===== src/rtl/mux_rr.sv =====
// N-channel round-robin mux with a registered output word, valid/ready handshake and one-hot consume strobe.
// Latency: 1 clk from input to output; backpressure: ready_in low with valid_out high freezes output, ptr and acks.
// Optional MUX_RR_PARITY_EN adds parity_out, the XOR reduction of the captured word.
module mux_rr #(
    parameter int WIDTH = 4,
    parameter int NCH   = 2,
    parameter int MODE  = 1,
    localparam int SELW = (NCH > 1) ? $clog2(NCH) : 1
) (
    input  logic                   clk,
    input  logic                   reset,
    input  logic [NCH*WIDTH-1:0]   data_in,
    input  logic [NCH-1:0]         valid_in,
    input  logic                   ready_in,
    output logic [WIDTH-1:0]       data_out,
    output logic                   valid_out,
    output logic [SELW-1:0]        sel_out,
    output logic [NCH-1:0]         ack_out
`ifdef MUX_RR_PARITY_EN
    ,
    output logic                   parity_out
`endif
);

    logic [SELW-1:0]  ptr_q, ptr_d;
    logic [SELW-1:0]  sel_q, sel_d;
    logic [WIDTH-1:0] data_q, data_d;
    logic             valid_q, valid_d;

    logic             upd;
    logic             found;
    logic [SELW-1:0]  grant;
    logic [WIDTH-1:0] grant_data;

    function automatic logic [SELW-1:0] wrap_inc(input logic [SELW-1:0] x);
        if (int'(x) >= NCH - 1) begin
            return '0;
        end
        return x + 1'b1;
    endfunction

    assign upd = !valid_q || ready_in;

    // MODE 1 scans upward from ptr with wrap; MODE 0 only looks at the channel under ptr.
    always_comb begin
        found = 1'b0;
        grant = ptr_q;
        if (MODE == 0) begin
            found = valid_in[ptr_q];
        end else begin
            for (int i = 0; i < NCH; i++) begin
                if (!found && valid_in[(int'(ptr_q) + i) % NCH]) begin
                    found = 1'b1;
                    grant = SELW'((int'(ptr_q) + i) % NCH);
                end
            end
        end
    end

    always_comb begin
        grant_data = '0;
        for (int k = 0; k < NCH; k++) begin
            if (SELW'(k) == grant) begin
                grant_data = data_in[k*WIDTH +: WIDTH];
            end
        end
    end

    always_comb begin
        ack_out = '0;
        if (!reset && upd && found) begin
            ack_out[grant] = 1'b1;
        end
    end

    always_comb begin
        ptr_d   = ptr_q;
        sel_d   = sel_q;
        data_d  = data_q;
        valid_d = valid_q;
        if (upd) begin
            valid_d = found;
            if (found) begin
                data_d = grant_data;
                sel_d  = grant;
            end
            // Strict rotation burns a slot on idle channels; skip mode resumes after the winner.
            if (MODE == 0) begin
                ptr_d = wrap_inc(ptr_q);
            end else if (found) begin
                ptr_d = wrap_inc(grant);
            end
        end
    end

    always_ff @(posedge clk or posedge reset) begin
        if (reset) begin
            ptr_q   <= '0;
            sel_q   <= '0;
            data_q  <= '0;
            valid_q <= 1'b0;
        end else begin
            ptr_q   <= ptr_d;
            sel_q   <= sel_d;
            data_q  <= data_d;
            valid_q <= valid_d;
        end
    end

    assign data_out  = data_q;
    assign valid_out = valid_q;
    assign sel_out   = sel_q;

`ifdef MUX_RR_PARITY_EN
    logic parity_q, parity_d;

    always_comb begin
        parity_d = parity_q;
        if (upd && found) begin
            parity_d = ^grant_data;
        end
    end

    always_ff @(posedge clk or posedge reset) begin
        if (reset) begin
            parity_q <= 1'b0;
        end else begin
            parity_q <= parity_d;
        end
    end

    assign parity_out = parity_q;
`endif

endmodule


===== config.mk =====
export PLATFORM = asap7
export DESIGN_NAME = mux_rr
export DESIGN_NICKNAME = d
export VERILOG_FILES = /design/src/rtl/mux_rr.sv
export SDC_FILE = /design/constraint.sdc
export NUM_CORES = 1
export LEC_CHECK = 0
export BUFFER_PORTS_ARGS = -buffer_cell BUFx3_ASAP7_75t_R
export CAP_MARGIN = 10
export CORE_AREA = 1 1 5.1 5.3
export CORNER = BC
export CTS_CLUSTER_SIZE = 40
export DETAILED_ROUTE_END_ITERATION = 10
export DIE_AREA = 0 0 6.1 6.3
export PLACE_DENSITY_LB_ADDON = 0.08
export RECOVER_POWER = 25
export SYNTH_ARGS = -nofsm -noshare
export SYNTH_HDL_FRONTEND = slang
export SYNTH_SLANG_ARGS = --single-unit

===== constraint.sdc =====
# times in ps, capacitances in fF
create_clock -name clk -period 300 [get_ports clk]
set_input_delay 45 -clock clk [delete_from_list [all_inputs] [get_ports clk]]
set_output_delay 45 -clock clk [all_outputs]
set_load 5 [all_outputs]

===== asap7_excerpts/config.mk =====
# Some lines of asap7/config.mk
# A value set with ?= is a default, which the design's own settings replace.
export DONT_USE_CELLS          = *x1p*_ASAP7* *xp*_ASAP7*
export DONT_USE_CELLS          += SDF* ICG*
export IO_PLACER_H             ?= M4
export IO_PLACER_V             ?= M5
export PLACE_DENSITY ?= 0.60
export MIN_ROUTING_LAYER       ?= M2
export MIN_CLK_ROUTING_LAYER   ?= M4
export MAX_ROUTING_LAYER       ?= M7

===== asap7_excerpts/tech.lef =====
# Some lines of asap7/lef/asap7_tech_1x_201209.lef
LAYER M1
  TYPE ROUTING ;
  DIRECTION VERTICAL ;
  PITCH 0.036 ;
  WIDTH 0.018 ;
END M1
LAYER M2
  TYPE ROUTING ;
  DIRECTION HORIZONTAL ;
  WIDTH 0.018 ;
  PITCH 0.045 0.036 ;
END M2
LAYER M3
  TYPE ROUTING ;
  DIRECTION VERTICAL ;
  PITCH 0.036 ;
  WIDTH 0.018 ;
END M3
LAYER M4
  TYPE ROUTING ;
  DIRECTION HORIZONTAL ;
  PITCH 0.048 ;
  WIDTH 0.024 ;
END M4
LAYER M5
  TYPE ROUTING ;
  DIRECTION VERTICAL ;
  PITCH 0.048 ;
  WIDTH 0.024 ;
END M5
LAYER M6
  TYPE ROUTING ;
  DIRECTION HORIZONTAL ;
  PITCH 0.064 ;
  WIDTH 0.032 ;
END M6
LAYER M7
  TYPE ROUTING ;
  DIRECTION VERTICAL ;
  PITCH 0.064 ;
  WIDTH 0.032 ;
  TYPE ROUTING ;
  DIRECTION VERTICAL ;
END M7
# Some lines of asap7/lef/asap7sc7p5t_28_R_1x_220121a.lef
SITE asap7sc7p5t
  CLASS CORE ;
  SIZE 0.054 BY 0.270 ;
END asap7sc7p5t

===== asap7_excerpts/setRC.tcl =====
# Some lines of asap7/setRC.tcl
# kohm/um and fF/um, for estimates until the routed wires are extracted.
set_layer_rc -layer M2 -resistance 4.62311E-02 -capacitance 1.84542E-01
set_layer_rc -layer M3 -resistance 3.63251E-02 -capacitance 1.53955E-01
set_layer_rc -layer M4 -resistance 2.03083E-02 -capacitance 1.89434E-01
set_layer_rc -layer M5 -resistance 1.93005E-02 -capacitance 1.71593E-01
set_layer_rc -layer M6 -resistance 1.18619E-02 -capacitance 1.76146E-01
set_layer_rc -layer M7 -resistance 1.25311E-02 -capacitance 1.47030E-01
set_wire_rc -signal -resistance 3.23151E-02 -capacitance 1.73323E-01
set_wire_rc -clock -resistance 5.13971E-02 -capacitance 1.44549E-01

===== asap7_excerpts/cells.lib =====
/* An excerpt, not the whole library; the values are those that the flow read. It holds, for a
   selection of cell families, the type with the most instances after synthesis (run 1). Some cells
   of the worst setup path after layout (run 1) are included. Delay tables are given for some arcs
   of that path. Units and nominal conditions, the same in each file, are given once. Other cells,
   attributes and tables are omitted. */
/* asap7/lib/NLDM/asap7sc7p5t_AO_RVT_FF_nldm_211120.lib.gz */
library (asap7sc7p5t_AO_RVT_FF_nldm_211120) {
  delay_model : table_lookup;
  capacitive_load_unit (1,ff);
  leakage_power_unit : "1pW";
  time_unit : "1ps";
  voltage_unit : "1V";
  nom_temperature : 0;
  nom_voltage : 0.77;
  operating_conditions (PVT_0P77V_0C) {
    process : 1;
    temperature : 0;
    voltage : 0.77;
  }
  cell (AO222x2_ASAP7_75t_R) {
    area : 0.17496;
    leakage_power () {
      value : 140.366;
    }
    pin (Y) {
      direction : output;
      function : "(A1 * A2) + (B1 * B2) + (C1 * C2)";
      max_capacitance : 92.16;
    }
    pin (A1) {
      direction : input;
      capacitance : 0.612009;
    }
    pin (A2) {
      direction : input;
      capacitance : 0.577875;
    }
    pin (B1) {
      direction : input;
      capacitance : 0.608173;
    }
    pin (B2) {
      direction : input;
      capacitance : 0.561761;
    }
    pin (C1) {
      direction : input;
      capacitance : 0.652363;
    }
    pin (C2) {
      direction : input;
      capacitance : 0.609353;
    }
  }
}
/* asap7/lib/NLDM/asap7sc7p5t_INVBUF_RVT_FF_nldm_220122.lib.gz */
library (asap7sc7p5t_INVBUF_RVT_FF_nldm_211120) {
  lu_table_template (delay_template_7x7_x1) {
    variable_1 : input_net_transition;
    variable_2 : total_output_net_capacitance;
  }
  cell (BUFx3_ASAP7_75t_R) {
    area : 0.08748;
    pin (Y) {
      direction : output;
      function : "A";
      max_capacitance : 92.16;
      timing () {
        related_pin : "A";
        timing_sense : positive_unate;
        timing_type : combinational;
        cell_fall (delay_template_7x7_x1) {
          index_1 ("5, 10, 20, 40, 80, 160, 320");
          index_2 ("1.44, 2.88, 5.76, 11.52, 23.04, 46.08, 92.16");
          values ( \
            "12.1753, 13.7857, 16.5021, 21.2998, 30.376, 48.2728, 83.9723", \
            "13.7892, 15.4008, 18.1104, 22.91, 31.9999, 49.9048, 85.5989", \
            "16.8735, 18.4813, 21.196, 26.0084, 35.091, 52.977, 88.6855", \
            "21.4569, 23.1935, 26.0286, 30.9357, 40.0614, 57.9568, 93.6266", \
            "27.9178, 29.7985, 32.795, 37.8172, 47.0131, 64.9496, 100.498", \
            "36.7644, 38.8452, 42.1467, 47.4446, 56.6964, 74.5096, 110.114", \
            "49.6091, 51.953, 55.6697, 61.3955, 71.0156, 88.8578, 124.479" \
          );
        }
      }
    }
    pin (A) {
      direction : input;
      capacitance : 0.693513;
    }
  }
  cell (INVx1_ASAP7_75t_R) {
    area : 0.04374;
    leakage_power () {
      value : 32.6162;
    }
    pin (Y) {
      direction : output;
      function : "!A";
      max_capacitance : 46.08;
    }
    pin (A) {
      direction : input;
      capacitance : 0.683716;
    }
  }
}
/* asap7/lib/NLDM/asap7sc7p5t_OA_RVT_FF_nldm_211120.lib.gz */
library (asap7sc7p5t_OA_RVT_FF_nldm_211120) {
  cell (OA211x2_ASAP7_75t_R) {
    area : 0.11664;
    leakage_power () {
      value : 109.87;
    }
    pin (Y) {
      direction : output;
      function : "(A1 * B * C) + (A2 * B * C)";
      max_capacitance : 92.16;
    }
    pin (A1) {
      direction : input;
      capacitance : 0.541166;
    }
    pin (A2) {
      direction : input;
      capacitance : 0.570419;
    }
    pin (B) {
      direction : input;
      capacitance : 0.437017;
    }
    pin (C) {
      direction : input;
      capacitance : 0.447261;
    }
  }
}
/* asap7/lib/NLDM/asap7sc7p5t_SIMPLE_RVT_FF_nldm_211120.lib.gz */
library (asap7sc7p5t_SIMPLE_RVT_FF_nldm_250407) {
  cell (AND2x2_ASAP7_75t_R) {
    area : 0.08748;
    cell_leakage_power : 91.3895;
    leakage_power () {
      value : 91.3895;
    }
    pin (Y) {
      direction : output;
      function : "(A * B)";
      max_capacitance : 92.16;
    }
    pin (A) {
      direction : input;
      capacitance : 0.565527;
    }
    pin (B) {
      direction : input;
      capacitance : 0.577011;
    }
  }
}
/* asap7/lib/NLDM/asap7sc7p5t_SEQ_RVT_FF_nldm_220123.lib */
library (asap7sc7p5t_SEQ_RVT_FF_nldm_220123) {
  lu_table_template (delay_template_7x7) {
    variable_1 : input_net_transition;
    variable_2 : total_output_net_capacitance;
  }
  cell (DFFASRHQNx1_ASAP7_75t_R) {
    area : 0.37908;
    leakage_power () {
      value : 190.671;
    }
    pin (QN) {
      direction : output;
      function : "IQN";
      max_capacitance : 46.08;
      timing () {
        related_pin : "CLK";
        timing_sense : non_unate;
        timing_type : rising_edge;
        cell_fall (delay_template_7x7) {
          index_1 ("5, 10, 20, 40, 80, 160, 320");
          index_2 ("0.72, 1.44, 2.88, 5.76, 11.52, 23.04, 46.08");
          values ( \
            "36.5224, 40.4407, 46.7566, 56.3899, 71.9257, 99.6584, 153.253", \
            "38.0546, 41.9779, 48.2945, 57.9249, 73.4601, 101.169, 154.744", \
            "40.8568, 44.7739, 51.0991, 60.73, 76.2625, 103.966, 157.508", \
            "45.0069, 48.9207, 55.2367, 64.8754, 80.4174, 108.155, 161.747", \
            "50.5199, 54.4289, 60.7485, 70.3828, 85.9414, 113.695, 167.257", \
            "57.7569, 61.6462, 67.9493, 77.5765, 93.1119, 120.851, 174.49", \
            "66.8251, 70.6945, 76.9778, 86.5942, 102.135, 129.85, 183.41" \
          );
        }
      }
    }
    pin (CLK) {
      direction : input;
      capacitance : 0.503152;
    }
    pin (D) {
      direction : input;
      capacitance : 0.623429;
    }
    pin (RESETN) {
      direction : input;
      capacitance : 0.802909;
    }
    pin (SETN) {
      direction : input;
      capacitance : 1.16446;
    }
    ff (IQN,IQNN) {
      clear : "!SETN";
      clocked_on : "CLK";
      next_state : "!D";
      preset : "!RESETN";
    }
  }
}

# The excerpt's cells in the synthesized netlist (run 1)
synth_cell_usage:
  columns: ["cell", "count", "total_area_um2"]
  rows:
  - ["INVx1", 11, 0.481]
  - ["DFFASRHQNx1", 7, 2.654]
  - ["AO222x2", 4, 0.700]
  - ["OA211x2", 2, 0.233]
  - ["AND2x2", 2, 0.175]
  - ["types not in the excerpt (5)", 6, 0.598]
  - ["all cells", 32, 4.841]

# Cell delays on the worst setup path of the routed design (run 1)
# With extracted wires. A load is pins plus wire; the timer also models wire resistance, so a delay can differ from the table's value at that load.
layout_launch:
  kind: "register -> output"
  launch_clk_at_ps: 27.0
layout_path_arcs:
  columns: ["cell", "pins", "edge_in_out", "wire_delay_in_ps", "input_slew_ps", "fanout", "output_load_fF", "arc_delay_ps", "out_arrival_ps"]
  rows:
  - ["DFFASRHQNx1", "CLK->QN", "rise->fall", 0.0, 10.9, 2, 1.90, 44.2, 71.2]
  - ["OR2x6", "A->Y", "fall->fall", 0.2, 22.1, 4, 3.20, 23.4, 94.8]
  - ["OA211x2", "B->Y", "fall->fall", 0.2, 8.5, 6, 4.41, 31.7, 126.8]
  - ["AND2x2", "B->Y", "fall->fall", 0.7, 19.6, 1, 0.78, 17.6, 145.1]
  - ["BUFx3", "A->Y", "fall->fall", 0.1, 6.9, 1, 5.12, 16.2, 161.4]
layout_path_end:
  arrival_time_ps: 161.8
  required_ps: 255.0
  setup_slack_ps: 93.2

==> impl_metrics.csv, run 1 <==
group,metric,value,unit
run_status,status,"finished, final reports clean",
clocking,cts_buffers,3,
layout,finalInstanceArea,8.004,sq um
place,dp_hpwl,87.80,um
clocking,cts.repair_timing.setup_buffer_count,0,
synthesis,synth.ff_latch_count,7,
synthesis,post_synth_instance_area,4.841,sq um
setup_path,critical_path_required,255,ps
floorplanning,fp.dieW,6.100,um
floorplanning,initial_utilization,29.51,%
clocking,hold_buffers,0,
floorplanning,total_die_area,38.43,sq um
setup_path,crit_buf_inv,1,
global_route,pin_count_of_the_biggest_net_entering_global_routing,10,
timing,setup_viol,0,
synthesis,synth_seq_area_share,54.82,%
synthesis,synth_cell_types,10,
setup_path,worst_path_largest_cell_delay,44,ps
place,gpl.final_weighted_congestion,0.4710,
detailed_routing,final_antenna_net_count,0,
setup_path,timing.rr.start,"valid_out",
global_route,grtUsageTotal,3.953,%
setup_path,critPathLaunchType,"flip-flop",
detailed_routing,drc,0,
timing,postLayoutSetupSlackWorst,93.17,ps
timing,maxSlewViolCount,0,
detailed_routing,wire_per_inst,1.141,um
setup_path,worstSetupEndpointType,"output pin",
layout,post_layout_cell_count,92,
floorplanning,io_pins,21,
setup_path,worstPathArrival,162,ps
setup_path,critical_path.startpoint,"valid_out",
clocking,cts_buffer_depth,2,
timing,fin_crit,206.8,ps
detailed_routing,vias,421,
detailed_routing,drtIter0Drc,0,
floorplanning,rows,15,
synthesis,synth.yosys.warnings,1,
timing,unrepaired_setup_endpoints_after_global_routing,"no",
layout,layout.core_utilization,48.80,%
clocking,clk_pin_slew,11,ps
job,maximum_capacitance_violations,0,
timing,relSlewSlack,83.84,%
layout,num_antenna_cells,0,
synthesis,synthCells,32,
clocking,clock-sinks,7,
timing,skew,1.354,ps
timing,timing.final.crit_share,68.94,%
setup_path,critical-path-top-delay-family,"flip-flops",
place,placed_cells_incl_taps,88,
detailed_routing,drtPass1Iterations,1,
detailed_routing,drt_wl_total,105,um
synthesis,synth-xor-area-share,0,%
power,p_per_area,13200,mW/mm^2
layout,post_route_cells_drive_above_1_share,53.23,%
synthesis,synth_comb_area_leader,"compound AO/OA/AOI/OAI gates",
floorplanning,core_area,16.40,sq um
place,place.port_buffers,20,
global_route,grt_first_pass_wirelength,177,um
clocking,clock_tree.root_cell,"BUFx2",
synthesis,post_synthesis_simple_gate_area_fraction,9.036,%
setup_path,critical_path_class,"flip-flop to output pin",
synthesis,synth_top_area_share,54.82,%
place,dp_slack,114.1,ps
global_route,global_route.overflow_total,0,
synthesis,netlist_top_cells_area,"DFFASRHQNx1 55%, AO222x2 14%, INVx1 9.9%, OA211x2 4.8%, AND2x2 3.6%",
setup_path,critical-path-slowest-cell,"DFFASRHQNx1",
clocking,cts_tree,"built",
timing,fin_tns_setup,0,ps
synthesis,syn_area_per_cell,0.1513,sq um
worst_hold_path,hp-class,"input port to async pin",
global_route,grt_pass1_vias,444,
clocking,insertion_delay,27,ps
setup_path,path_max_fanout,6,
clocking,htree_levels,1,
layout,area.growth.synth_to_final,65.35,%
synthesis,synthAdderAreaFrac,0,%
timing,worst_slew_pin_slew,51.70,ps
power,vdd.ir_drop.worst,2.181,mV
timing,timing.fmax,4.835,GHz
detailed_routing,drt-vias-per-instance,4.576,
clocking,post_cts_resized,0,
floorplanning,die_height,6.300,um
place,detailed_place.area,7.727,sq um
timing,final_hold_viol_count,0,
synthesis,area_fraction_in_compound_gates_after_synthesis,25.30,%
power,leak_pwr,3.688,nW
setup_path,crit_path_cells,"OR2x6 > OA211x2 > AND2x2 > BUFx3",
synthesis,synth_area_leader_cell,"DFFASRHQNx1",
layout,num-nets-final,76,
==> through the flow <==
stage	hold WS (ps)	total power (W)
detailed placement	48.22	0.00007587
CTS	26.37	0.0001065
global placement	48.47	0.00007584
floorplan	42.23	0.00006139
finish	26.63	0.0001056
global route	27.36	0.0001093
==> metal layers <==
metal  routed length, um  track usage (%)  vias to the layer above
M1                     -                -                      160
M2                    34            7.054                      214
M3                    45            6.591                       27
M4                    10            1.950                       20
M5                    14            4.244                        0
M6                     0                0                        0
M7                     0                0                        -
==> final cells by class <==
type | instances | area (sq um)
tap | 30 | 0.8748
fill | 96 | 8.398
sequential | 7 | 2.654
clock buffer | 4 | 0.2916
tie | 7 | 0.3062
inverter | 11 | 0.4811
multi-input combinational | 13 | 1.662
timing repair buffer | 20 | 1.735
==> report_power, final <==
group / switching [W] / internal (W)
logic: 0.0000194 / 0.0000181
clock network: 0.0000132 / 0.0000176
registers: 0.00000170 / 0.0000356
==> registers in the layout, summed over array words and instances, names as in the netlist <==
register and flops:
data_out 4, ptr_q 1, sel_out 1, valid_out 1
==> path summary, 6_finish.rpt <==
path | slack [ps] | to | depth (start not counted)
setup / recovery | 93 | ack_out[1] | 4
setup reg to reg | 164 | data_out[1] | 3
hold / removal | 27 | data_out[1] | 2
max in group asynchronous | 262 | valid_out | 2
min in group clk | 32 | data_out[2] | 2
hold reg to reg | 49 | sel_out | 2
==> cell usage after synthesis <==
| master | count |
|---|---|
| INVx1 | 11 |
| DFFASRHQNx1 | 7 |
| AO222x2 | 4 |
| AND2x2 | 2 |
| AO21x1 | 2 |
| OA211x2 | 2 |
| OAI21x1 | 1 |
| OR2x6 | 1 |
| OR3x1 | 1 |
| TIEHIx1 | 1 |
==> layout by cell type, fill, tap and decap left out <==
cell / count
AND2x2: 2
BUFx2: 5
DFFASRHQNx1: 7
OA211x2: 2
OAI21x1: 1
OR3x1: 1
OR2x6: 1
BUFx3: 19
TIEHIx1: 7
AO222x2: 4
INVx1: 11
AO21x1: 2
==> cell families after synthesis <==
kind of cell	after synthesis
DFF	7
AOI/OAI and AO/OA	9
buffers and inverters	11
other	1
and+or+nand+nor	4
Power figures use the tool's default switching activity.
==> inputs of run 2 (changes only) <==
==> constraint.sdc (replaced) <==
# times in ps, capacitances in fF
create_clock -name clk -period 170 [get_ports clk]
set_input_delay 25.5 -clock clk [delete_from_list [all_inputs] [get_ports clk]]
set_output_delay 25.5 -clock clk [all_outputs]
set_load 5 [all_outputs]
==> run 2 against run 1 <==
The run now ends with setup timing unresolved. Core utilization is 4.5 points higher. Global-route usage down 0.11 points. Sequential share of layout area down 2.8 points. Flip-flop and latch count stayed put. Via count is 4.8% higher. Worst hold slack got worse by 19 ps. Clock skew up 0.48 ps.
==> impl_metrics.csv, run 2 (synthesis gave the netlist of run 1 again) <==
group,metric,value,unit
run_status,status,"finished, violations left",
run_status,failed_checks,"setup timing",
setup_path,critical_path_required,145,ps
setup_path,reg2regPathDepth,4,
layout,leading_cell_type_in_the_layout_fill_and_taps_excluded,"BUFx3",
floorplanning,fp.dieW,6.100,um
detailed_routing,drtPass1Iterations,2,
clocking,clk_pin_slew,13,ps
place,detailed_place.area,7.902,sq um
timing,final_hold_viol_count,0,
detailed_routing,drt_wl_total,107,um
detailed_routing,drt-vias-per-instance,4.594,
timing,relSlewSlack,81.68,%
timing,fin_crit,176.4,ps
setup_path,crit-reg2reg-capture,"data_out[1]",
detailed_routing,final_antenna_net_count,0,
detailed_routing,wire_per_inst,1.115,um
floorplanning,initial_utilization,29.51,%
timing,maxSlewViolCount,0,
setup_path,critical_path_class,"flip-flop to output pin",
layout,final.fill_count,98,
detailed_routing,drtIter0Drc,11,
global_route,pin_count_of_the_biggest_net_entering_global_routing,10,
global_route,grtUsageTotal,3.839,%
floorplanning,io_pins,21,
timing,unrepaired_setup_endpoints_after_global_routing,"yes",
timing,timing.final.crit_share,103.8,%
timing,worst_slew_pin_slew,58.61,ps
layout,post_layout_cell_count,96,
layout,layout.core_utilization,53.33,%
power,net-switching-power,0.00006524,W
floorplanning,rows,15,
power,power_report.internal_total,0.0001620,W
setup_path,timing.rr.start,"valid_out",
place,gpl.final_weighted_congestion,0.4769,
global_route,global_route.overflow_total,0,
timing,timing.fmax,5.668,GHz
setup_path,crit_path_cells,"OR2x6 > OA211x2 > AND2x4 > BUFx6f",
layout,largest_register_ff_count,4,
timing,skew,1.839,ps
power,power,0.0002272,W
floorplanning,die_height,6.300,um
power,power.share.switching,28.72,%
place,place.port_buffers,20,
worst_hold_path,hp-class,"input port to async pin",
layout,num-nets-final,80,
timing,setup_viol,2,
setup_path,worst_reg2reg_setup_slack,25,ps
setup_path,critPathLaunchType,"flip-flop",
setup_path,path_max_fanout,3,
global_route,grt_pass1_vias,425,
detailed_routing,drc,0,
layout,num_antenna_cells,0,
clocking,htree_levels,1,
power,leak_pwr,4.506,nW
setup_path,worstSetupEndpointType,"output pin",
setup_path,setup.worst_path.end,"ack_out[1]",
power,power.clock.fraction,39.3,%
place,dp_hpwl,87.70,um
setup_path,critical_path.startpoint,"valid_out",
power,p_per_area,25970,mW/mm^2
layout,seq_area,2.654,sq um
setup_path,worstPathArrival,151,ps
clocking,insertion_delay,28,ps
clocking,cts_buffer_depth,2,
setup_path,critical-path-slowest-cell,"DFFASRHQNx1",
power,seqPwrFrac,29.0,%
floorplanning,core_area,16.40,sq um
floorplanning,total_die_area,38.43,sq um
setup_path,worst_path_largest_cell_delay,45,ps
layout,area.growth.synth_to_final,80.71,%
power,p_comb_share,31.7,%
global_route,grt_first_pass_wirelength,176,um
power,vdd.ir_drop.worst,6.388,mV
clocking,hold_buffers,0,
job,maximum_capacitance_violations,0,
place,placed_cells_incl_taps,90,
clocking,cts_tree,"built",
detailed_routing,vias,441,
layout,multiInputGateArea,1.779,sq um
layout,post_route_cells_drive_above_1_share,56.06,%
timing,postLayoutSetupSlackWorst,-6.418,ps
clocking,clock-sinks,7,
layout,final_cell_mix,"21 x BUFx3, 11 x INVx1, 7 x DFFASRHQNx1, 7 x TIEHIx1",
clocking,clock_tree.root_cell,"BUFx2",
clocking,cts_buffers,3,
layout,finalInstanceArea,8.748,sq um
-- run 2: critical path, delay by kind of cell, from the launching register on --
kind                   cells  cell delay [ps]
and+or+nand+nor            2               36
AOI/OAI and AO/OA          1               27
buffers and inverters      1               13
DFF                        1               45
-- run 2: power groups by stage --
stage	clock network (W)	registers [W]	logic [W]
after floorplan	0	0.0000666	0.0000417
after global placement	0	0.0000670	0.0000693
after detailed placement	0	0.0000669	0.0000690
after CTS	0.0000900	0.0000659	0.0000722
after global routing	0.0000930	0.0000660	0.0000747
final	0.0000893	0.0000659	0.0000720
-- run 2: stage by stage --
stage | setup WS, ps | hold slack [ps] | TNS [ps]
2_1_floorplan | 27.57 | 22.73 | 0
3_3_place_gp | 21.10 | 35.53 | 0
3_5_place_dp | 21.02 | 35.07 | 0
4_1_cts | -6.731 | 7.454 | -13.23
5_1_grt | -10.32 | 7.498 | -20.18
6_report | -6.418 | 7.824 | -12.73
-- run 2: worst min-delay path by stage --
stage / end / slack, ps / cells past startpoint
finish: data_out[0] / 8 / 2
floorplan: data_out[0] / 23 / 1
detailed placement: data_out[1] / 35 / 2
global route: data_out[3] / 7 / 2
global placement: data_out[1] / 36 / 2
CTS: data_out[0] / 7 / 2
-- run 2: area by class of cell --
class	count	share of cell area, %
sequential	7	30.33
timing repair buffer	24	25.17
multi-input combinational	13	20.33
tap	30	10.00
inverter	11	5.500
clock buffer	4	5.167
tie	7	3.500
-- run 2: what timing repair did --
item | in CTS | in global routing
endpoints found under the setup margin | 2 | 2
setup buffers | 1 | 1
pin swaps | 1 | 0
resized for setup | 6 | 0
-- run 2: routing by layer --
layer	vias up	track usage (%)	routed length, um
M7	-	0	0
M3	35	6.428	50
M2	220	7.069	35
M6	0	0	0
M1	168	-	-
M5	0	2.938	10
M4	18	2.867	11
==> inputs of run 3 (changes only) <==
--- a/config.mk
+++ b/config.mk
@@ -7,11 +7,12 @@
 export LEC_CHECK = 0
 export BUFFER_PORTS_ARGS = -buffer_cell BUFx3_ASAP7_75t_R
 export CAP_MARGIN = 10
-export CORE_AREA = 1 1 5.1 5.3
+export CORE_MARGIN = 1
+export CORE_UTILIZATION = 30
 export CORNER = BC
 export CTS_CLUSTER_SIZE = 40
 export DETAILED_ROUTE_END_ITERATION = 10
-export DIE_AREA = 0 0 6.1 6.3
+export GPL_ROUTABILITY_DRIVEN = 0
 export PLACE_DENSITY_LB_ADDON = 0.08
 export RECOVER_POWER = 25
 export SYNTH_ARGS = -nofsm -noshare
==> run 3 against run 2 <==
Total power shrank 15%. First-iteration DRC count fell by 100%. Combinational power down 0.7%. Largest power group is now combinational cells. Critical path type unchanged. The flow still finishes with violations (setup timing). Clock power fell by 38%.
==> impl_metrics.csv, run 3 (synthesis gave the netlist of run 1 again) <==
group,metric,value,unit
setup_path,crit_path_cells,"OR2x6 > OA211x2 > AND2x4 > BUFx6f",
setup_path,worst_path_largest_cell_delay,45,ps
global_route,global_route.overflow_total,0,
floorplanning,die_height,6.016,um
clocking,clk_pin_slew,12,ps
place,detailed_place.area,7.757,sq um
setup_path,worstPathArrival,152,ps
floorplanning,io_pins,21,
power,p_per_area,22770,mW/mm^2
layout,final.fill_count,83,
timing,timing.hold.ws,8.707,ps
detailed_routing,routed_length_on_m3,51,um
power,vdd.ir_drop.worst,3.631,mV
timing,worst_slew_pin_slew,57.36,ps
global_route,grt_pass1_vias,456,
timing,fin_crit,177.2,ps
detailed_routing,wl_m4,12,um
clocking,htree_levels,1,
setup_path,critical-path-slowest-cell,"DFFASRHQNx1",
clocking,insertion_delay,27,ps
timing,final_hold_viol_count,0,
layout,finalInstanceArea,8.442,sq um
timing,setup_viol,2,
detailed_routing,vias,424,
detailed_routing,drt_wl_total,108,um
timing,timing.final.crit_share,104.2,%
detailed_routing,drtIter0Drc,0,
setup_path,critical-path-top-delay-family,"flip-flops",
floorplanning,total_die_area,36.19,sq um
place,dp_hpwl,88.50,um
setup_path,critical_path_required,145,ps
layout,num-nets-final,79,
clocking,clock_tree.root_cell,"BUFx2",
detailed_routing,drtPass1Iterations,1,
floorplanning,core_area,14.90,sq um
timing,relSlewSlack,82.08,%
layout,largest_register_ff_count,4,
clocking,cts_buffers,3,
detailed_routing,drc,0,
power,leak_pwr,4.242,nW
timing,unrepaired_setup_endpoints_after_global_routing,"yes",
clocking,clock-sinks,7,
global_route,pin_count_of_the_biggest_net_entering_global_routing,10,
layout,final_cell_mix,"20 x BUFx3, 11 x INVx1, 7 x DFFASRHQNx1, 7 x TIEHIx1, 5 x BUFx2",
layout,post_route_cells_drive_above_1_share,55.38,%
clocking,cts_buffer_depth,2,
run_status,failed_checks,"setup timing",
layout,area.growth.synth_to_final,74.38,%
clocking,cts_tree,"built",
timing,maxSlewViolCount,0,
layout,leading_cell_type_in_the_layout_fill_and_taps_excluded,"BUFx3",
global_route,grt_first_pass_wirelength,173,um
worst_hold_path,hp-class,"input port to async pin",
timing,skew,1.353,ps
timing,postLayoutSetupSlackWorst,-7.216,ps
run_status,status,"finished, violations left",
global_route,grtUsageTotal,4.024,%
detailed_routing,wire_per_inst,1.161,um
setup_path,path_max_fanout,3,
detailed_routing,drt-vias-per-instance,4.559,
floorplanning,fp.dieW,6.016,um
clocking,hold_buffers,0,
setup_path,critical_path_class,"flip-flop to output pin",
setup_path,crit_buf_inv,1,
timing,fin_tns_setup,-14.02,ps
job,maximum_capacitance_violations,0,
place,place.port_buffers,20,
floorplanning,rows,14,
detailed_routing,wirelength_m2,33,um
detailed_routing,final_antenna_net_count,0,
layout,layout.core_utilization,56.65,%
floorplanning,initial_utilization,32.49,%
setup_path,worstSetupEndpointType,"output pin",
timing,timing.fmax,5.643,GHz
setup_path,critPathLaunchType,"flip-flop",
layout,num_antenna_cells,0,
run 3: cell types whose count changed in the layout (fill, tap and decap cells not counted), sizes merged:
cell  delta
BUF      -1
run 3: metal layers:
| layer | track usage (%) | vias up | share of wire [%] |
|---|---|---|---|
| M5 | 3.102 | 0 | 9.3 |
| M1 | - | 166 | - |
| M2 | 6.330 | 213 | 31 |
| M7 | 0 | - | 0 |
| M3 | 7.495 | 29 | 47 |
| M6 | 0 | 0 | 0 |
| M4 | 3.136 | 16 | 11 |
run 3: through the flow:
stage,cells,power (W),setup slack [ps]
after floorplan,38,0.0001083,27.57
after global placement,87,0.0001347,14.44
after detailed placement,87,0.0001350,13.40
after CTS,93,0.0001931,-7.437
after global routing,93,0.0001992,-11.84
final,93,0.0001922,-7.216
run 3: final timing paths:
check	slack (ps)	to	from	cells after the start
worst max register to register	23	data_out[1]	valid_out	4
min in group clk	13	data_out[0]	data_in[0]	2
worst min register to register	49	sel_out	sel_out	2
max in group asynchronous	150	ptr_q	reset	2
worst min-delay path	9	data_out[3]	reset	2
worst max-delay path	-7	ack_out[0]	valid_out	4
run 3: where the power goes:
group	switching [W]	total, W	internal (W)
Clock	0.0000239	0.0000550	0.0000310
Combinational	0.0000355	0.0000715	0.0000360
Sequential	0.00000308	0.0000658	0.0000627
Total	0.0000625	0.000192	0.000130
run 3: final cells by class:
cell class              instances  area, sq um  share of cell area, %
repair buffers                 23        2.114                  25.04
tie cells                       7       0.3062                  3.627
clock buffers                   4       0.2916                  3.454
flip-flops and latches          7        2.654                  31.43
inverters                      11       0.4811                  5.699
multi-input cells              13        1.779                  21.07
well taps                      28       0.8165                  9.672
run 3: repair_timing:
item                                    CTS  global route
pin swaps                                 2             2
endpoints found under the setup margin    2             2
hold endpoints to repair                  0             0
setup buffers                             2             0
resized for setup                         5             1
run 3: worst reg2reg max path, stage delays in order (launching register included):
cell and delay (ps):
DFFASRHQNx1 45, OR2x6 23, OA211x2 28, BUFx3 17
AO222x2 30
